===== src/rtl/muldiv_sequencer_pkg.sv =====
// Shared encodings for the multiply/divide sequencer; the control unit imports
// the same op codes and HI/LO source selects.
package muldiv_sequencer_pkg;

   typedef enum logic [1:0] {
      OP_MULT = 2'b00,
      OP_DIV  = 2'b01,
      OP_DIVM = 2'b10,
      OP_RSVD = 2'b11
   } op_e;

   typedef enum logic [2:0] {
      ST_IDLE,
      ST_FETCH,
      ST_ISSUE,
      ST_RUN,
      ST_WRITE,
      ST_EXC
   } state_e;

   localparam logic HILO_SRC_MULT = 1'b0;
   localparam logic HILO_SRC_DIV  = 1'b1;

   localparam logic DIV_SRC_REGS  = 1'b0;
   localparam logic DIV_SRC_MEM   = 1'b1;

   function automatic int max_int(input int a, input int b);
      return (a > b) ? a : b;
   endfunction

endpackage


===== src/rtl/muldiv_timeout_counter.sv =====
// Clearable, saturating up-counter with a terminal-count compare; shared by the
// operand-fetch wait and the run-phase timeout.
module muldiv_timeout_counter #(
   parameter int W = 7
) (
   input  logic         clk,
   input  logic         reset,
   input  logic         clear,
   input  logic         enable,
   input  logic [W-1:0] terminal,
   output logic [W-1:0] count,
   output logic         at_terminal
);

   // NOTE: sequential state uses non-blocking assignments so every register
   // samples the pre-edge values of its neighbours.
   always_ff @(posedge clk) begin
      if (reset || clear)
         count <= '0;
      else if (enable && (count != '1))
         count <= count + W'(1);
   end

   assign at_terminal = (count >= terminal);

endmodule


===== src/rtl/muldiv_sequencer.sv =====
// Sequences one MULT/DIV/DIVM request through the shared mul/div unit and
// commits the result to HI/LO, or raises a one-cycle exception pulse.
module muldiv_sequencer
   import muldiv_sequencer_pkg::*;
#(
   parameter int TIMEOUT_CYCLES = 64,
   parameter int MEM_WAIT       = 2
) (
   input  logic       clk,
   input  logic       reset,
   input  logic       req_valid,
   input  logic [1:0] req_op,
   output logic       req_ready,
   input  logic       abort,
   input  logic       div_finished,
   input  logic       div_0,
   input  logic       mult_calculando,
   output logic       div_start,
   output logic       mult_start,
   output logic       div_control,
   output logic       HiLo_control,
   output logic       HiLo_w,
   output logic       busy,
   output logic       done,
   output logic       div_zero_exc,
   output logic       err_timeout
);

   localparam int CNT_W = $clog2(max_int(TIMEOUT_CYCLES, MEM_WAIT) + 1);
   localparam logic [CNT_W-1:0] FETCH_LAST = CNT_W'(MEM_WAIT - 1);
   localparam logic [CNT_W-1:0] RUN_LAST   = CNT_W'(TIMEOUT_CYCLES - 1);

   state_e           state;
   op_e              op_q;
   op_e              req_kind;
   logic [CNT_W-1:0] cnt;
   logic             cnt_at_term;
   logic             cnt_clear;
   logic             cnt_enable;
   logic [CNT_W-1:0] cnt_terminal;
   logic             mult_done;
   logic             unit_done;

   assign req_kind     = op_e'(req_op);
   assign cnt_clear    = (state == ST_IDLE) || (state == ST_ISSUE);
   assign cnt_enable   = (state == ST_FETCH) || (state == ST_RUN);
   assign cnt_terminal = (state == ST_FETCH) ? FETCH_LAST : RUN_LAST;

   // The multiplier's busy flag lags its start pulse, so the first RUN cycle is ignored.
   assign mult_done = (cnt != '0) && !mult_calculando;
   assign unit_done = (op_q == OP_MULT) ? mult_done : div_finished;

   muldiv_timeout_counter #(.W(CNT_W)) u_counter (
      .clk         (clk),
      .reset       (reset),
      .clear       (cnt_clear),
      .enable      (cnt_enable),
      .terminal    (cnt_terminal),
      .count       (cnt),
      .at_terminal (cnt_at_term)
   );

   always_ff @(posedge clk) begin
      if (reset) begin
         state        <= ST_IDLE;
         op_q         <= OP_MULT;
         req_ready    <= 1'b1;
         busy         <= 1'b0;
         div_control  <= DIV_SRC_REGS;
         HiLo_control <= HILO_SRC_MULT;
         div_start    <= 1'b0;
         mult_start   <= 1'b0;
         HiLo_w       <= 1'b0;
         done         <= 1'b0;
         div_zero_exc <= 1'b0;
         err_timeout  <= 1'b0;
      end else begin
         div_start    <= 1'b0;
         mult_start   <= 1'b0;
         HiLo_w       <= 1'b0;
         done         <= 1'b0;
         div_zero_exc <= 1'b0;
         err_timeout  <= 1'b0;

         if (abort && (state != ST_IDLE)) begin
            state        <= ST_IDLE;
            req_ready    <= 1'b1;
            busy         <= 1'b0;
            div_control  <= DIV_SRC_REGS;
            HiLo_control <= HILO_SRC_MULT;
         end else begin
            unique case (state)
               ST_IDLE: begin
                  if (req_valid && (req_kind != OP_RSVD)) begin
                     op_q         <= req_kind;
                     req_ready    <= 1'b0;
                     busy         <= 1'b1;
                     div_control  <= (req_kind == OP_DIVM) ? DIV_SRC_MEM : DIV_SRC_REGS;
                     HiLo_control <= (req_kind == OP_MULT) ? HILO_SRC_MULT : HILO_SRC_DIV;
                     if (req_kind == OP_DIVM) begin
                        state <= ST_FETCH;
                     end else begin
                        state      <= ST_ISSUE;
                        mult_start <= (req_kind == OP_MULT);
                        div_start  <= (req_kind == OP_DIV);
                     end
                  end
               end
               ST_FETCH: begin
                  if (cnt_at_term) begin
                     state     <= ST_ISSUE;
                     div_start <= 1'b1;
                  end
               end
               ST_ISSUE: state <= ST_RUN;
               ST_RUN: begin
                  if ((op_q != OP_MULT) && div_0) begin
                     state        <= ST_EXC;
                     div_zero_exc <= 1'b1;
                  end else if (unit_done) begin
                     state  <= ST_WRITE;
                     HiLo_w <= 1'b1;
                     done   <= 1'b1;
                  end else if (cnt_at_term) begin
                     state       <= ST_EXC;
                     err_timeout <= 1'b1;
                  end
               end
               ST_WRITE, ST_EXC: begin
                  state        <= ST_IDLE;
                  req_ready    <= 1'b1;
                  busy         <= 1'b0;
                  div_control  <= DIV_SRC_REGS;
                  HiLo_control <= HILO_SRC_MULT;
               end
               default: begin
                  state     <= ST_IDLE;
                  req_ready <= 1'b1;
                  busy      <= 1'b0;
               end
            endcase
         end
      end
   end

endmodule

===== config.mk =====
export PLATFORM = asap7
export DESIGN_NAME = muldiv_sequencer
export DESIGN_NICKNAME = d
export VERILOG_FILES = /design/src/rtl/muldiv_sequencer_pkg.sv /design/src/rtl/muldiv_timeout_counter.sv /design/src/rtl/muldiv_sequencer.sv
export SDC_FILE = /design/constraint.sdc
export NUM_CORES = 1
export LEC_CHECK = 0
export BUFFER_PORTS_ARGS = -buffer_cell BUFx2_ASAP7_75t_R
export CAP_MARGIN = 20
export CORE_MARGIN = 1
export CORE_UTILIZATION = 45
export CORNER = BC
export DETAILED_ROUTE_END_ITERATION = 10
export GPL_TIMING_DRIVEN = 0
export PLACE_DENSITY_LB_ADDON = 0.3
export SETUP_SLACK_MARGIN = 30.0
export SLEW_MARGIN = 0
export SYNTH_ARGS = -nofsm -noshare
export SYNTH_HDL_FRONTEND = slang
export SYNTH_SLANG_ARGS = --single-unit

===== constraint.sdc =====
# times in ps, capacitances in fF
create_clock -name clk -period 220 [get_ports clk]
set_input_delay 22 -clock clk [delete_from_list [all_inputs] [get_ports clk]]
set_output_delay 22 -clock clk [all_outputs]
set_load 3 [all_outputs]

===== asap7_excerpts/config.mk =====
# Some lines of asap7/config.mk
# The design's config.mk overrides what is set with ?=.
export DONT_USE_CELLS          = *x1p*_ASAP7* *xp*_ASAP7*
export DONT_USE_CELLS          += SDF* ICG*
export MIN_ROUTING_LAYER       ?= M2
export MIN_CLK_ROUTING_LAYER   ?= M4
export MAX_ROUTING_LAYER       ?= M7

===== asap7_excerpts/tech.lef =====
# Some lines of asap7/lef/asap7_tech_1x_201209.lef
LAYER M1
  TYPE ROUTING ;
  DIRECTION VERTICAL ;
  PITCH 0.036 ;
  WIDTH 0.018 ;
END M1
LAYER M2
  TYPE ROUTING ;
  DIRECTION HORIZONTAL ;
  WIDTH 0.018 ;
  PITCH 0.045 0.036 ;
END M2
LAYER M3
  TYPE ROUTING ;
  DIRECTION VERTICAL ;
  PITCH 0.036 ;
  WIDTH 0.018 ;
END M3
LAYER M4
  TYPE ROUTING ;
  DIRECTION HORIZONTAL ;
  PITCH 0.048 ;
  WIDTH 0.024 ;
END M4
LAYER M5
  TYPE ROUTING ;
  DIRECTION VERTICAL ;
  PITCH 0.048 ;
  WIDTH 0.024 ;
END M5
LAYER M6
  TYPE ROUTING ;
  DIRECTION HORIZONTAL ;
  PITCH 0.064 ;
  WIDTH 0.032 ;
END M6
LAYER M7
  TYPE ROUTING ;
  DIRECTION VERTICAL ;
  PITCH 0.064 ;
  WIDTH 0.032 ;
  TYPE ROUTING ;
  DIRECTION VERTICAL ;
END M7
# Some lines of asap7/lef/asap7sc7p5t_28_R_1x_220121a.lef
SITE asap7sc7p5t
  CLASS CORE ;
  SIZE 0.054 BY 0.270 ;
END asap7sc7p5t

===== asap7_excerpts/setRC.tcl =====
# Some lines of asap7/setRC.tcl
# kohm/um and fF/um, for estimates until the routed wires are extracted.
set_layer_rc -layer M2 -resistance 4.62311E-02 -capacitance 1.84542E-01
set_layer_rc -layer M3 -resistance 3.63251E-02 -capacitance 1.53955E-01
set_layer_rc -layer M4 -resistance 2.03083E-02 -capacitance 1.89434E-01
set_layer_rc -layer M5 -resistance 1.93005E-02 -capacitance 1.71593E-01
set_layer_rc -layer M6 -resistance 1.18619E-02 -capacitance 1.76146E-01
set_layer_rc -layer M7 -resistance 1.25311E-02 -capacitance 1.47030E-01
set_wire_rc -signal -resistance 3.23151E-02 -capacitance 1.73323E-01
set_wire_rc -clock -resistance 5.13971E-02 -capacitance 1.44549E-01

===== asap7_excerpts/cells.lib =====
/* Excerpt of the cell library that the flow read, with its values unchanged. Cells: for some kinds
   of gate, the type with the most total area after synthesis of the first run. Some cells of the
   worst setup path after layout of the first run are included. Some of that path's arcs have their
   delay table, with only the index points near the path's slews and loads. All files have the units
   and conditions of the first. Everything else is left out. */
/* asap7/lib/NLDM/asap7sc7p5t_INVBUF_RVT_FF_nldm_220122.lib.gz */
library (asap7sc7p5t_INVBUF_RVT_FF_nldm_211120) {
  delay_model : table_lookup;
  capacitive_load_unit (1,ff);
  leakage_power_unit : "1pW";
  time_unit : "1ps";
  voltage_unit : "1V";
  nom_temperature : 0;
  nom_voltage : 0.77;
  operating_conditions (PVT_0P77V_0C) {
    process : 1;
    temperature : 0;
    voltage : 0.77;
  }
  lu_table_template (delay_template_7x7_x1) {
    variable_1 : input_net_transition;
    variable_2 : total_output_net_capacitance;
  }
  cell (BUFx3_ASAP7_75t_R) {
    area : 0.08748;
    pin (Y) {
      direction : output;
      function : "A";
      max_capacitance : 92.16;
      timing () {
        related_pin : "A";
        timing_sense : positive_unate;
        timing_type : combinational;
        cell_fall (delay_template_7x7_x1) {
          index_1 ("10, 20");
          index_2 ("2.88, 5.76");
          values ( \
            "15.4008, 18.1104", \
            "18.4813, 21.196" \
          );
        }
      }
    }
    pin (A) {
      direction : input;
      capacitance : 0.693513;
    }
  }
  cell (INVx1_ASAP7_75t_R) {
    area : 0.04374;
    leakage_power () {
      value : 32.6162;
    }
    pin (Y) {
      direction : output;
      function : "!A";
      max_capacitance : 46.08;
    }
    pin (A) {
      direction : input;
      capacitance : 0.683716;
    }
  }
}
/* asap7/lib/NLDM/asap7sc7p5t_OA_RVT_FF_nldm_211120.lib.gz */
library (asap7sc7p5t_OA_RVT_FF_nldm_211120) {
  cell (OA211x2_ASAP7_75t_R) {
    area : 0.11664;
    leakage_power () {
      value : 109.87;
    }
    pin (Y) {
      direction : output;
      function : "(A1 * B * C) + (A2 * B * C)";
      max_capacitance : 92.16;
    }
    pin (A1) {
      direction : input;
      capacitance : 0.541166;
    }
    pin (A2) {
      direction : input;
      capacitance : 0.570419;
    }
    pin (B) {
      direction : input;
      capacitance : 0.437017;
    }
    pin (C) {
      direction : input;
      capacitance : 0.447261;
    }
  }
}
/* asap7/lib/NLDM/asap7sc7p5t_SIMPLE_RVT_FF_nldm_211120.lib.gz */
library (asap7sc7p5t_SIMPLE_RVT_FF_nldm_250407) {
  lu_table_template (delay_template_7x7) {
    variable_1 : input_net_transition;
    variable_2 : total_output_net_capacitance;
  }
  cell (AND2x2_ASAP7_75t_R) {
    area : 0.08748;
    pin (Y) {
      direction : output;
      function : "(A * B)";
      max_capacitance : 92.16;
      timing () {
        related_pin : "B";
        timing_sense : positive_unate;
        timing_type : combinational;
        cell_rise (delay_template_7x7) {
          index_1 ("5, 10");
          index_2 ("1.44, 2.88, 5.76");
          values ( \
            "14.5526, 17.064, 21.3821", \
            "16.0074, 18.5079, 22.8394" \
          );
        }
      }
    }
    pin (A) {
      direction : input;
      capacitance : 0.565527;
    }
    pin (B) {
      direction : input;
      capacitance : 0.577011;
    }
  }
  cell (OR3x2_ASAP7_75t_R) {
    area : 0.10206;
    pin (Y) {
      direction : output;
      function : "(A) + (B) + (C)";
      max_capacitance : 92.16;
      timing () {
        related_pin : "A";
        timing_sense : positive_unate;
        timing_type : combinational;
        cell_fall (delay_template_7x7) {
          index_1 ("10, 20");
          index_2 ("1.44, 2.88, 5.76");
          values ( \
            "23.9562, 26.8677, 31.597", \
            "26.8068, 29.7121, 34.4338" \
          );
        }
      }
    }
    pin (A) {
      direction : input;
      capacitance : 0.654571;
    }
    pin (B) {
      direction : input;
      capacitance : 0.613134;
    }
    pin (C) {
      direction : input;
      capacitance : 0.643408;
    }
  }
  cell (OR5x1_ASAP7_75t_R) {
    area : 0.11664;
    pin (Y) {
      direction : output;
      function : "(A) + (B) + (C) + (D) + (E)";
      max_capacitance : 46.08;
      timing () {
        related_pin : "E";
        timing_sense : positive_unate;
        timing_type : combinational;
        cell_fall (delay_template_7x7) {
          index_1 ("20, 40");
          index_2 ("0.72, 1.44, 2.88");
          values ( \
            "33.7983, 36.968, 42.1233", \
            "36.176, 39.3605, 44.5211" \
          );
        }
      }
    }
    pin (A) {
      direction : input;
      capacitance : 0.56734;
    }
    pin (B) {
      direction : input;
      capacitance : 0.522478;
    }
    pin (C) {
      direction : input;
      capacitance : 0.520474;
    }
    pin (D) {
      direction : input;
      capacitance : 0.52088;
    }
    pin (E) {
      direction : input;
      capacitance : 0.561649;
    }
  }
  cell (XNOR2x2_ASAP7_75t_R) {
    area : 0.16038;
    pin (Y) {
      direction : output;
      function : "(A * B) + (!A * !B)";
      max_capacitance : 92.16;
      timing () {
        related_pin : "B";
        timing_sense : non_unate;
        timing_type : combinational;
        cell_rise (delay_template_7x7) {
          index_1 ("10, 20, 40");
          index_2 ("1.44, 2.88");
          values ( \
            "21.748, 24.0141", \
            "24.3823, 26.647", \
            "27.984, 30.251" \
          );
        }
      }
    }
    pin (A) {
      direction : input;
      capacitance : 1.08224;
    }
    pin (B) {
      direction : input;
      capacitance : 1.01434;
    }
  }
}
/* asap7/lib/NLDM/asap7sc7p5t_SEQ_RVT_FF_nldm_220123.lib */
library (asap7sc7p5t_SEQ_RVT_FF_nldm_220123) {
  lu_table_template (delay_template_7x7) {
    variable_1 : input_net_transition;
    variable_2 : total_output_net_capacitance;
  }
  cell (DFFHQNx1_ASAP7_75t_R) {
    area : 0.2916;
    leakage_power () {
      value : 150.698;
    }
    pin (QN) {
      direction : output;
      function : "IQN";
      max_capacitance : 46.08;
      timing () {
        related_pin : "CLK";
        timing_sense : non_unate;
        timing_type : rising_edge;
        cell_fall (delay_template_7x7) {
          index_1 ("20, 40");
          index_2 ("2.88, 5.76");
          values ( \
            "45.8049, 54.6668", \
            "49.7248, 58.5865" \
          );
        }
      }
    }
    pin (CLK) {
      direction : input;
      capacitance : 0.52201;
    }
    pin (D) {
      direction : input;
      capacitance : 0.62135;
    }
    ff (IQN,IQNN) {
      clocked_on : "CLK";
      next_state : "!D";
    }
  }
}

### After elaboration in Yosys (flattened, before gate mapping)

Index checks and enable logic that the tools add are counted.

* $lt $le $gt $ge: 1
* equality and inequality tests: 12
* $add $sub $neg: 1
* mux-type cells: 25
* bitwise logic cells: 5
* reduce and logical (&&, ||, !) cells: 27

Operators with widths (count)
* $mux 3: 5
* $mux 1: 12
* $pmux 3 s4: 1
* $pmux 1 s2: 5
* $reduce_or 5->1: 2
* $add 7x1->7 const B: 1
* $ge 7x6->1: 1
* $ne 7x7->1 const B: 1
* $reduce_bool 7->1: 1
* $eq 3x2->1 const B: 2
* $eq 3x3->1 const B: 2
* $mux 6: 1
* $reduce_and 3->1: 2
* $reduce_or 3->1: 2
* $logic_and 1x1->1: 5
* $not 1->1: 5
* $logic_not 2->1: 2
* $ne 2x2->1 const B: 2
* $ne 4x3->1 const B: 1
* $reduce_and 2->1: 2
* $reduce_bool 2->1: 2
* $reduce_or 2->1: 2
* $reduce_or 4->1: 1
* $eq 3x1->1 const B: 1
* 8 further kinds: 10

* output and inout bits: 10
* register bits: 21
* input port bits: 9

### Logic depth before layout (Yosys ltp)

Gate-level depths: netlist of the first run.

* word-level depth: 7
* mapped depth: 6
* mapped depth without buffers: 5

### Cells and area by module

From an unflattened synthesis of the first run, not the netlist that was laid out.

* cells, all modules: 151
* area total of the unflattened synthesis: 17.671 um^2

Modules (own cells, without submodules)
* muldiv_sequencer: cells an instance 96, instances 1, area each 10.950 um^2
* muldiv_timeout_counter: cells an instance 55, instances 1, area each 6.721 um^2

### Worst setup path after synthesis of the first run

Ideal clock, no wire load.

* path type: register to register
* start point: reg u_counter.count[0]
* end point: reg u_counter.count[2]
* required time: 205.0 ps
* buffers on the path: 1
* cell stages (with the launch flop): 7
* path slack: 28.0 ps
* data arrival time: 177.0 ps
* cells stage by stage: DFFHQNx1 OR5x1 BUFx3 OR3x2 AND3x1 XNOR2x2 AND2x2

* longest elaborated chain between the ends: 2
* elaborated cells between the ends (all ways): 3

RTL lines
* from (decl): line muldiv_timeout_counter.sv:11 `output logic [W-1:0] count,`
* from (signal assigned): line muldiv_timeout_counter.sv:21 `count <= count + W'(1);`
* parallel branches: the longest is 2 deep, another holds $add 7x1->7

Several ways; the timed one is not identified.
A chain may end at the register's enable or synchronous reset.

### Final worst setup path of the first run

* start point: reg u_counter.count[4]
* end point: reg u_counter.count[2]

* longest elaborated chain between the ends: 2

RTL lines
* $ne 7x7->1: line muldiv_timeout_counter.sv:20 `else if (enable && (count != '1))`
* $logic_and 1x1->1: line muldiv_timeout_counter.sv:20

Every way passes these cells.

### Cells and area after synthesis of the first run, for the excerpt's cell types

Instances and area
* DFFHQNx1: count 21, area of all instances 6.124 um^2
* OA211x2: count 10, area of all instances 1.166 um^2
* INVx1: count 22, area of all instances 0.962 um^2
* AND2x2: count 7, area of all instances 0.612 um^2
* XNOR2x2: count 2, area of all instances 0.321 um^2
* BUFx3: count 2, area of all instances 0.175 um^2
* OR5x1: count 1, area of all instances 0.117 um^2
* OR3x2: count 1, area of all instances 0.102 um^2
* other types (19): count 62, area of all instances 6.226 um^2
* all cells: count 128, area of all instances 15.805 um^2

### Slew, load and delay along the final worst setup path of the first run

Extracted parasitics: loads include the wires, and delays are computed at the effective capacitance, not at the whole load.

* path type: register to register
* launch clock arrival: 34.6 ps

Arcs
* DFFHQNx1: pins CLK to QN, edge in and out rise to fall, wire delay to the input 0.0 ps, input transition 26.3 ps, load capacitance 2.91 fF, arc delay 47.1 ps
* OR5x1: pins E to Y, edge in and out fall to fall, wire delay to the input 0.3 ps, input transition 25.3 ps, load capacitance 0.77 fF, arc delay 34.6 ps
* BUFx3: pins A to Y, edge in and out fall to fall, wire delay to the input 0.1 ps, input transition 11.5 ps, load capacitance 5.46 fF, arc delay 18.1 ps
* OR3x2: pins A to Y, edge in and out fall to fall, wire delay to the input 0.3 ps, input transition 12.9 ps, load capacitance 3.06 fF, arc delay 27.9 ps
* AND3x1: pins B to Y, edge in and out fall to fall, wire delay to the input 0.3 ps, input transition 14.7 ps, load capacitance 2.16 fF, arc delay 17.4 ps
* XNOR2x2: pins B to Y, edge in and out fall to rise, wire delay to the input 0.2 ps, input transition 13.6 ps, load capacitance 0.72 fF, arc delay 21.5 ps
* AND2x2: pins B to Y, edge in and out rise to rise, wire delay to the input 0.1 ps, input transition 7.0 ps, load capacitance 0.72 fF, arc delay 13.9 ps

* data arrival time: 216.3 ps
* required time: 250.1 ps
* path slack: 33.9 ps

==> results of run 1 <==
==> sequential cells by signal, summed over array words and instances (netlist names) <==
signal,flops
state,3
div_start,1
div_zero_exc,1
busy,1
err_timeout,1
div_control,1
op_q,2
HiLo_control,1
req_ready,1
mult_start,1
u_counter.count,7
done,1
==> logic make-up after synthesis <==
group | after synthesis | share of synthesized area (%)
XOR/XNOR | 2 | 2.03
flip-flops | 21 | 38.7
AND/OR/NAND/NOR | 42 | 24.9
AO/OA/AOI/OAI | 37 | 26.2
buffers and inverters | 26 | 8.12
==> critical path, stage by stage (launching register included) <==
cell and delay, ps:
DFFHQNx1_ASAP7_75t_R 47, OR5x1_ASAP7_75t_R 35, BUFx3_ASAP7_75t_R 18, OR3x2_ASAP7_75t_R 28, AND3x1_ASAP7_75t_R 17, XNOR2x2_ASAP7_75t_R 22, AND2x2_ASAP7_75t_R 14
==> per-stage QoR <==
step                cell area, um^2  setup slack, ps  util (%)
floorplan                      15.8             29.0         -
global placement               18.4             23.8      55.0
detailed placement             18.4             23.2      55.0
CTS                            18.8             30.2      56.4
global route                   19.1             30.4      57.2
finish                         19.1             33.9      57.2
==> final cells by class <==
class / count / area, um^2 / share of cell area, %
multi-input cells: 81 / 8.40 / 44.0
well taps: 42 / 1.22 / 6.42
flip-flops and latches: 21 / 6.14 / 32.2
clock buffers: 4 / 0.292 / 1.53
plain buffers: 4 / 0.321 / 1.68
inverters: 22 / 0.962 / 5.04
repair buffers: 23 / 1.75 / 9.17
==> cell usage after synthesis (all sizes together), types with 3 or more instances <==
master  number
INV         22
DFFHQN      21
NAND2       10
OA211       10
OA21        10
AND3         9
AND2         7
AO21         6
AOI21        4
BUF          4
OR3          4
AND4         3
NOR2         3
OAI21        3
==> metal layers <==
| layer | global-route usage [%] | wire (um) |
|---|---|---|
| M2 | 10.8 | 99 |
| M3 | 12.7 | 141 |
| M4 | 1.79 | 19 |
| M5 | 2.86 | 14 |
| M6 | 0 | 0 |
| M7 | 0 | 0 |
==> power breakdown <==
| group | switching (W) | total, W | internal (W) |
|---|---|---|---|
| registers | 0.0000164 | 0.000189 | 0.000172 |
| clock network | 0.0000444 | 0.0000688 | 0.0000244 |
| logic | 0.0000890 | 0.000164 | 0.0000753 |
| total | 0.000150 | 0.000422 | 0.000272 |
==> final timing paths <==
| kind | from | to | slack [ps] | cells past startpoint |
|---|---|---|---|---|
| worst min register to register | op_q[1] | op_q[1] | 50 | 2 |
| worst min-delay path | div_0 | done | 1 | 2 |
| worst max register to register | u_counter.count[4] | u_counter.count[2] | 34 | 6 |
| worst max-delay path | u_counter.count[4] | u_counter.count[2] | 34 | 6 |
==> timing repair <==
action	in CTS	in global routing
setup buffers	2	3
pin swaps	0	2
endpoints found under the setup margin	3	2
hold buffers	0	0
==> results.txt, run 1 <==
worst relative slew slack -> 85.2%
per-instance average area after synthesis -> 0.123 um^2
Worst Hold Margin -> 1.08 ps
fraction of final layout cells with drive strength greater than 1 -> 42.6%
CTS Sinks -> 21
IO Count -> 19
gpl congestion -> 0.471
Syn Std Cell Area -> 15.8 um^2
share of synthesized area occupied by flip-flops and latches -> 38.7%
Syn Inst Count -> 128
per-cell routed wire length -> 1.40 um
Die Footprint -> 62.8 um^2
total power divided by cell area -> 22100 mW/mm^2
clock latency on the worst-skew pair -> 35 ps
number of global-route vias before repair -> 1139
crit share post-route -> 84.6%
minimum period implied by the final worst setup slack -> 186 ps
total clock buffers created by CTS -> 3
top cell type by total area after synthesis -> DFFHQNx1_ASAP7_75t_R
final hold violations -> 0
Max Clock Skew -> 2.79 ps
via count normalized by instance count -> 5.98
largest net degree at the start of global routing -> 12
data required time at the worst endpoint -> 250 ps
Crit Path Class -> reg -> reg
total wirelength of the detailed-routed design -> 275 um
# rows -> 21
via count -> 1179
most frequent cells in the layout -> 24 x BUFx2_ASAP7_75t_R, 22 x INVx1_ASAP7_75t_R, 20 x DFFHQNx1_ASAP7_75t_R
number of failing setup endpoints in the final timing report -> 0
Design Power -> 0.000422 W
max-cap violations -> 0
outcome -> finished, final reports clean
net count reported at finish -> 165
capturing element type of the critical path -> register
placed instance count -> 188
Area growth, synth to finish -> 20.8%
total global routing track utilization -> 5.80%
fraction of synthesized cell area taken by the top area cell type -> 38.7%
synth top area cells -> DFFHQNx1_ASAP7_75t_R 39%, OA211x2_ASAP7_75t_R 7.4%, OA21x2_ASAP7_75t_R 6.5%
CTS max path bufs -> 2
synthesis-stage register bit count -> 21
critical-path maximum fanout -> 6
DRT iter0 DRCs -> 9
n_diodes -> 0
synth warn -> 1
number of remaining DRC errors -> 0
leakage -> 12.4 nW
number of optimization iterations in the first detailed-route pass -> 2
post-CTS resize count -> 0
TritonCTS clock tree -> done
Critical Path Source Type -> register
highest clock rate -> 5.37 GHz
Max H-tree Level -> 1
number of I/O port buffers -> 18
chip height -> 7.93 um
global-route wire length before repair -> 453 um
Slew Limit Fails -> 0
area of the core region -> 33.4 um^2
Final HPWL DP -> 213 um
unique cell type count in the Yosys netlist -> 27
Fill cells -> 193
leading cell type in the layout, fill and taps excluded -> BUFx2_ASAP7_75t_R
effective utilization at floorplan -> 47.4%
proportion of synthesized flip-flops having asynchronous set or reset -> 0%
arrival time worst endpoint -> 216 ps
Post-Synthesis Net Count -> 137
RSZ-0062 raised after global routing -> no
CTS Root Buffer Type -> BUFx2_ASAP7_75t_R
Remaining Overflow, GRT -> 0
setup TNS after final layout -> 0 ps
worst supply voltage drop on vdd -> 9.90 mV
final standard cell count with taps included and fillers excluded -> 197
clock input transition at the sequential cells of the worst setup and hold paths -> 26 ps
Primary FF master, synth -> DFFHQNx1_ASAP7_75t_R
worst min-delay path category -> in -> reg
chip width -> 7.93 um
actual transition at the worst max-transition pin -> 47.4 ps
count of nets left with antenna violations after detail routing -> 0
(Power assumes the default switching activity.)
==> run 2, diff against run 1 <==
==> constraint.sdc (replaced) <==
# times in ps, capacitances in fF
create_clock -name clk -period 186 [get_ports clk]
set_input_delay 18.6 -clock clk [delete_from_list [all_inputs] [get_ports clk]]
set_output_delay 18.6 -clock clk [all_outputs]
set_load 3 [all_outputs]
==> run 2 against run 1 <==
  * Combinational power up 53%
  * Sequential power up 17%
  * Critical endpoint unchanged
  * Worst setup slack worse by 26 ps
  * Largest cell class unchanged
==> results.txt, run 2 (same netlist as run 1, synthesis figures left out) <==
outcome -> finished, final reports clean (unchanged)
fraction of final layout cells with drive strength greater than 1 -> 50.9% (was 42.6%)
total global routing track utilization -> 6.18% (was 5.80%)
CTS Sinks -> 21 (unchanged)
Final HPWL DP -> 210 um (was 213 um)
final hold violations -> 0 (unchanged)
number of I/O port buffers -> 18 (unchanged)
area taken by flip-flops and latches -> 6.17 um^2 (was 6.14 um^2)
dpl cell area -> 18.4 um^2 (about the same)
CTS Root Buffer Type -> BUFx2_ASAP7_75t_R (unchanged)
Die Footprint -> 62.8 um^2 (unchanged)
RSZ-0062 raised after global routing -> yes (was no)
M2 global-route usage -> 12.0% (was 10.8%)
capturing element type of the critical path -> register (unchanged)
Design Power -> 0.000555 W (was 0.000422 W)
effective utilization at floorplan -> 47.4% (unchanged)
chip height -> 7.93 um (unchanged)
Max H-tree Level -> 1 (unchanged)
most used routing layer in global routing -> M3 (unchanged)
DRT iter0 DRCs -> 22 (was 9)
clock input transition at the sequential cells of the worst setup and hold paths -> 27 ps (was 26 ps)
Crit Path Class -> reg -> reg (unchanged)
max-cap violations -> 0 (unchanged)
via count -> 1222 (was 1179)
actual transition at the worst max-transition pin -> 47.5 ps (was 47.4 ps)
largest net degree at the start of global routing -> 12 (unchanged)
count of nets left with antenna violations after detail routing -> 0 (unchanged)
worst supply voltage drop on vdd -> 12.6 mV (was 9.90 mV)
leakage -> 15.1 nW (was 12.4 nW)
total power divided by cell area -> 26400 mW/mm^2 (was 22100 mW/mm^2)
gpl congestion -> 0.466 (was 0.471)
Max Clock Skew -> 3.17 ps (was 2.79 ps)
TritonCTS clock tree -> done (unchanged)
Slew Limit Fails -> 0 (unchanged)
most frequent cells in the layout -> 25 x BUFx2_ASAP7_75t_R, 22 x INVx1_ASAP7_75t_R, 20 x BUFx3_ASAP7_75t_R, 18 x DFFHQNx1_ASAP7_75t_R (was 24 x BUFx2_ASAP7_75t_R, 22 x INVx1_ASAP7_75t_R, 20 x DFFHQNx1_ASAP7_75t_R)
leading cell type in the layout, fill and taps excluded -> BUFx2_ASAP7_75t_R (unchanged)
Worst Hold Margin -> 4.54 ps (was 1.08 ps)
worst min-delay path category -> in -> reg (unchanged)
final non-filler cell area -> 21.0 um^2 (was 19.1 um^2)
IO Count -> 19 (unchanged)
global-route track usage on M4 -> 1.86% (was 1.79%)
per-cell routed wire length -> 1.42 um (was 1.40 um)
via count normalized by instance count -> 5.74 (was 5.98)
total wirelength of the detailed-routed design -> 303 um (was 275 um)
Remaining Overflow, GRT -> 0 (unchanged)
crit share post-route -> 95.7% (was 84.6%)
Top reg by flops -> u_counter.count (unchanged)
chip width -> 7.93 um (unchanged)
number of global-route vias before repair -> 1212 (was 1139)
global-route M3 utilization -> 13.5% (was 12.7%)
Critical Path Source Type -> register (unchanged)
arrival time worst endpoint -> 206 ps (was 216 ps)
critical-path maximum fanout -> 4 (was 6)
number of optimization iterations in the first detailed-route pass -> 2 (unchanged)
final standard cell count with taps included and fillers excluded -> 213 (was 197)
minimum period implied by the final worst setup slack -> 178 ps (was 186 ps)
number of flip-flops in the largest register -> 7 (unchanged)
core utilization of the finished layout -> 62.8% (was 57.2%)
data required time at the worst endpoint -> 214 ps (was 250 ps)
total clock buffers created by CTS -> 3 (unchanged)
worst relative slew slack -> 85.2% (about the same)
Fill cells -> 188 (was 193)
n_diodes -> 0 (unchanged)
Area growth, synth to finish -> 32.7% (was 20.8%)
placed instance count -> 188 (unchanged)
net count reported at finish -> 181 (was 165)
Multi-input gate area -> 8.75 um^2 (was 8.40 um^2)
number of remaining DRC errors -> 0 (unchanged)
CTS max path bufs -> 2 (unchanged)
area of the core region -> 33.4 um^2 (unchanged)
clock latency on the worst-skew pair -> 35 ps (about the same)
global-route wire length before repair -> 483 um (was 453 um)
# rows -> 21 (unchanged)
number of failing setup endpoints in the final timing report -> 0 (unchanged)
registers with the most flip-flops -> u_counter.count (7), state (3), op_q (2) (unchanged)
highest clock rate -> 5.62 GHz (was 5.37 GHz)
-- run 2: changes by cell type in the layout (fill, tap and decap cells not counted) --
cell and delta:
BUFx3_ASAP7_75t_R +13, AND2x2_ASAP7_75t_R -2, AND2x4_ASAP7_75t_R +2, BUFx6f_ASAP7_75t_R +2, DFFHQNx1_ASAP7_75t_R -2, DFFHQNx2_ASAP7_75t_R +2
NAND2x1_ASAP7_75t_R -2, NAND2x2_ASAP7_75t_R +2, AND3x1_ASAP7_75t_R -1, AND3x4_ASAP7_75t_R +1, BUFx2_ASAP7_75t_R +1
-- run 2: layer usage --
layer  vias to the layer above  routed length (um)
M1                         526                   -
M2                         636                 110
M3                          42                 160
M4                          18                  18
M5                           0                  14
M6                           0                   0
M7                           -                   0
-- run 2: stage by stage --
stage | setup WS (ps) | TNS (ps)
after floorplan | -5.04 | -12.5
after global placement | -10.3 | -27.4
after detailed placement | -10.6 | -28.8
after CTS | 7.82 | 0
after global routing | 3.65 | 0
final | 8.04 | 0
-- run 2: power by group --
part | internal [W] | leakage [nW] | total (W) | switching [W]
Clock | 0.0000289 | 0.174 | 0.0000812 | 0.0000523
Combinational | 0.000129 | 11.4 | 0.000251 | 0.000122
Sequential | 0.000206 | 3.54 | 0.000222 | 0.0000164
-- run 2: layout make-up --
| cell class | count | area share [%] |
|---|---|---|
| buffer | 4 | 1.53 |
| clock buffer | 4 | 1.39 |
| inverter | 22 | 4.59 |
| multi-input combinational | 81 | 41.7 |
| sequential | 21 | 29.4 |
| tap | 42 | 5.84 |
| timing repair buffer | 39 | 15.5 |
-- run 2: critical path: stages, from the launching register on --
cell	delay [ps]
DFFHQNx1_ASAP7_75t_R	42
OR5x1_ASAP7_75t_R	34
BUFx3_ASAP7_75t_R	15
OR3x2_ASAP7_75t_R	26
AND3x1_ASAP7_75t_R	18
XNOR2x2_ASAP7_75t_R	21
AND2x2_ASAP7_75t_R	14
-- run 2: worst paths after layout --
path | from | end | slack [ps] | cells past startpoint
min reg2reg | op_q[1] | op_q[1] | 49 | 2
max | u_counter.count[4] | u_counter.count[2] | 8 | 6
min | reset | op_q[1] | 5 | 3
max reg2reg | u_counter.count[4] | u_counter.count[2] | 8 | 6
-- run 2: repair_timing --
| item | CTS | global route |
|---|---|---|
| hold buffers | 1 | 0 |
| setup buffers | 14 | 6 |
| pin swaps | 11 | 3 |
| endpoints found under the hold margin | 1 | 0 |
| setup endpoints to repair | 15 | 17 |
| resized for setup | 8 | 1 |
| cloned | 0 | 0 |
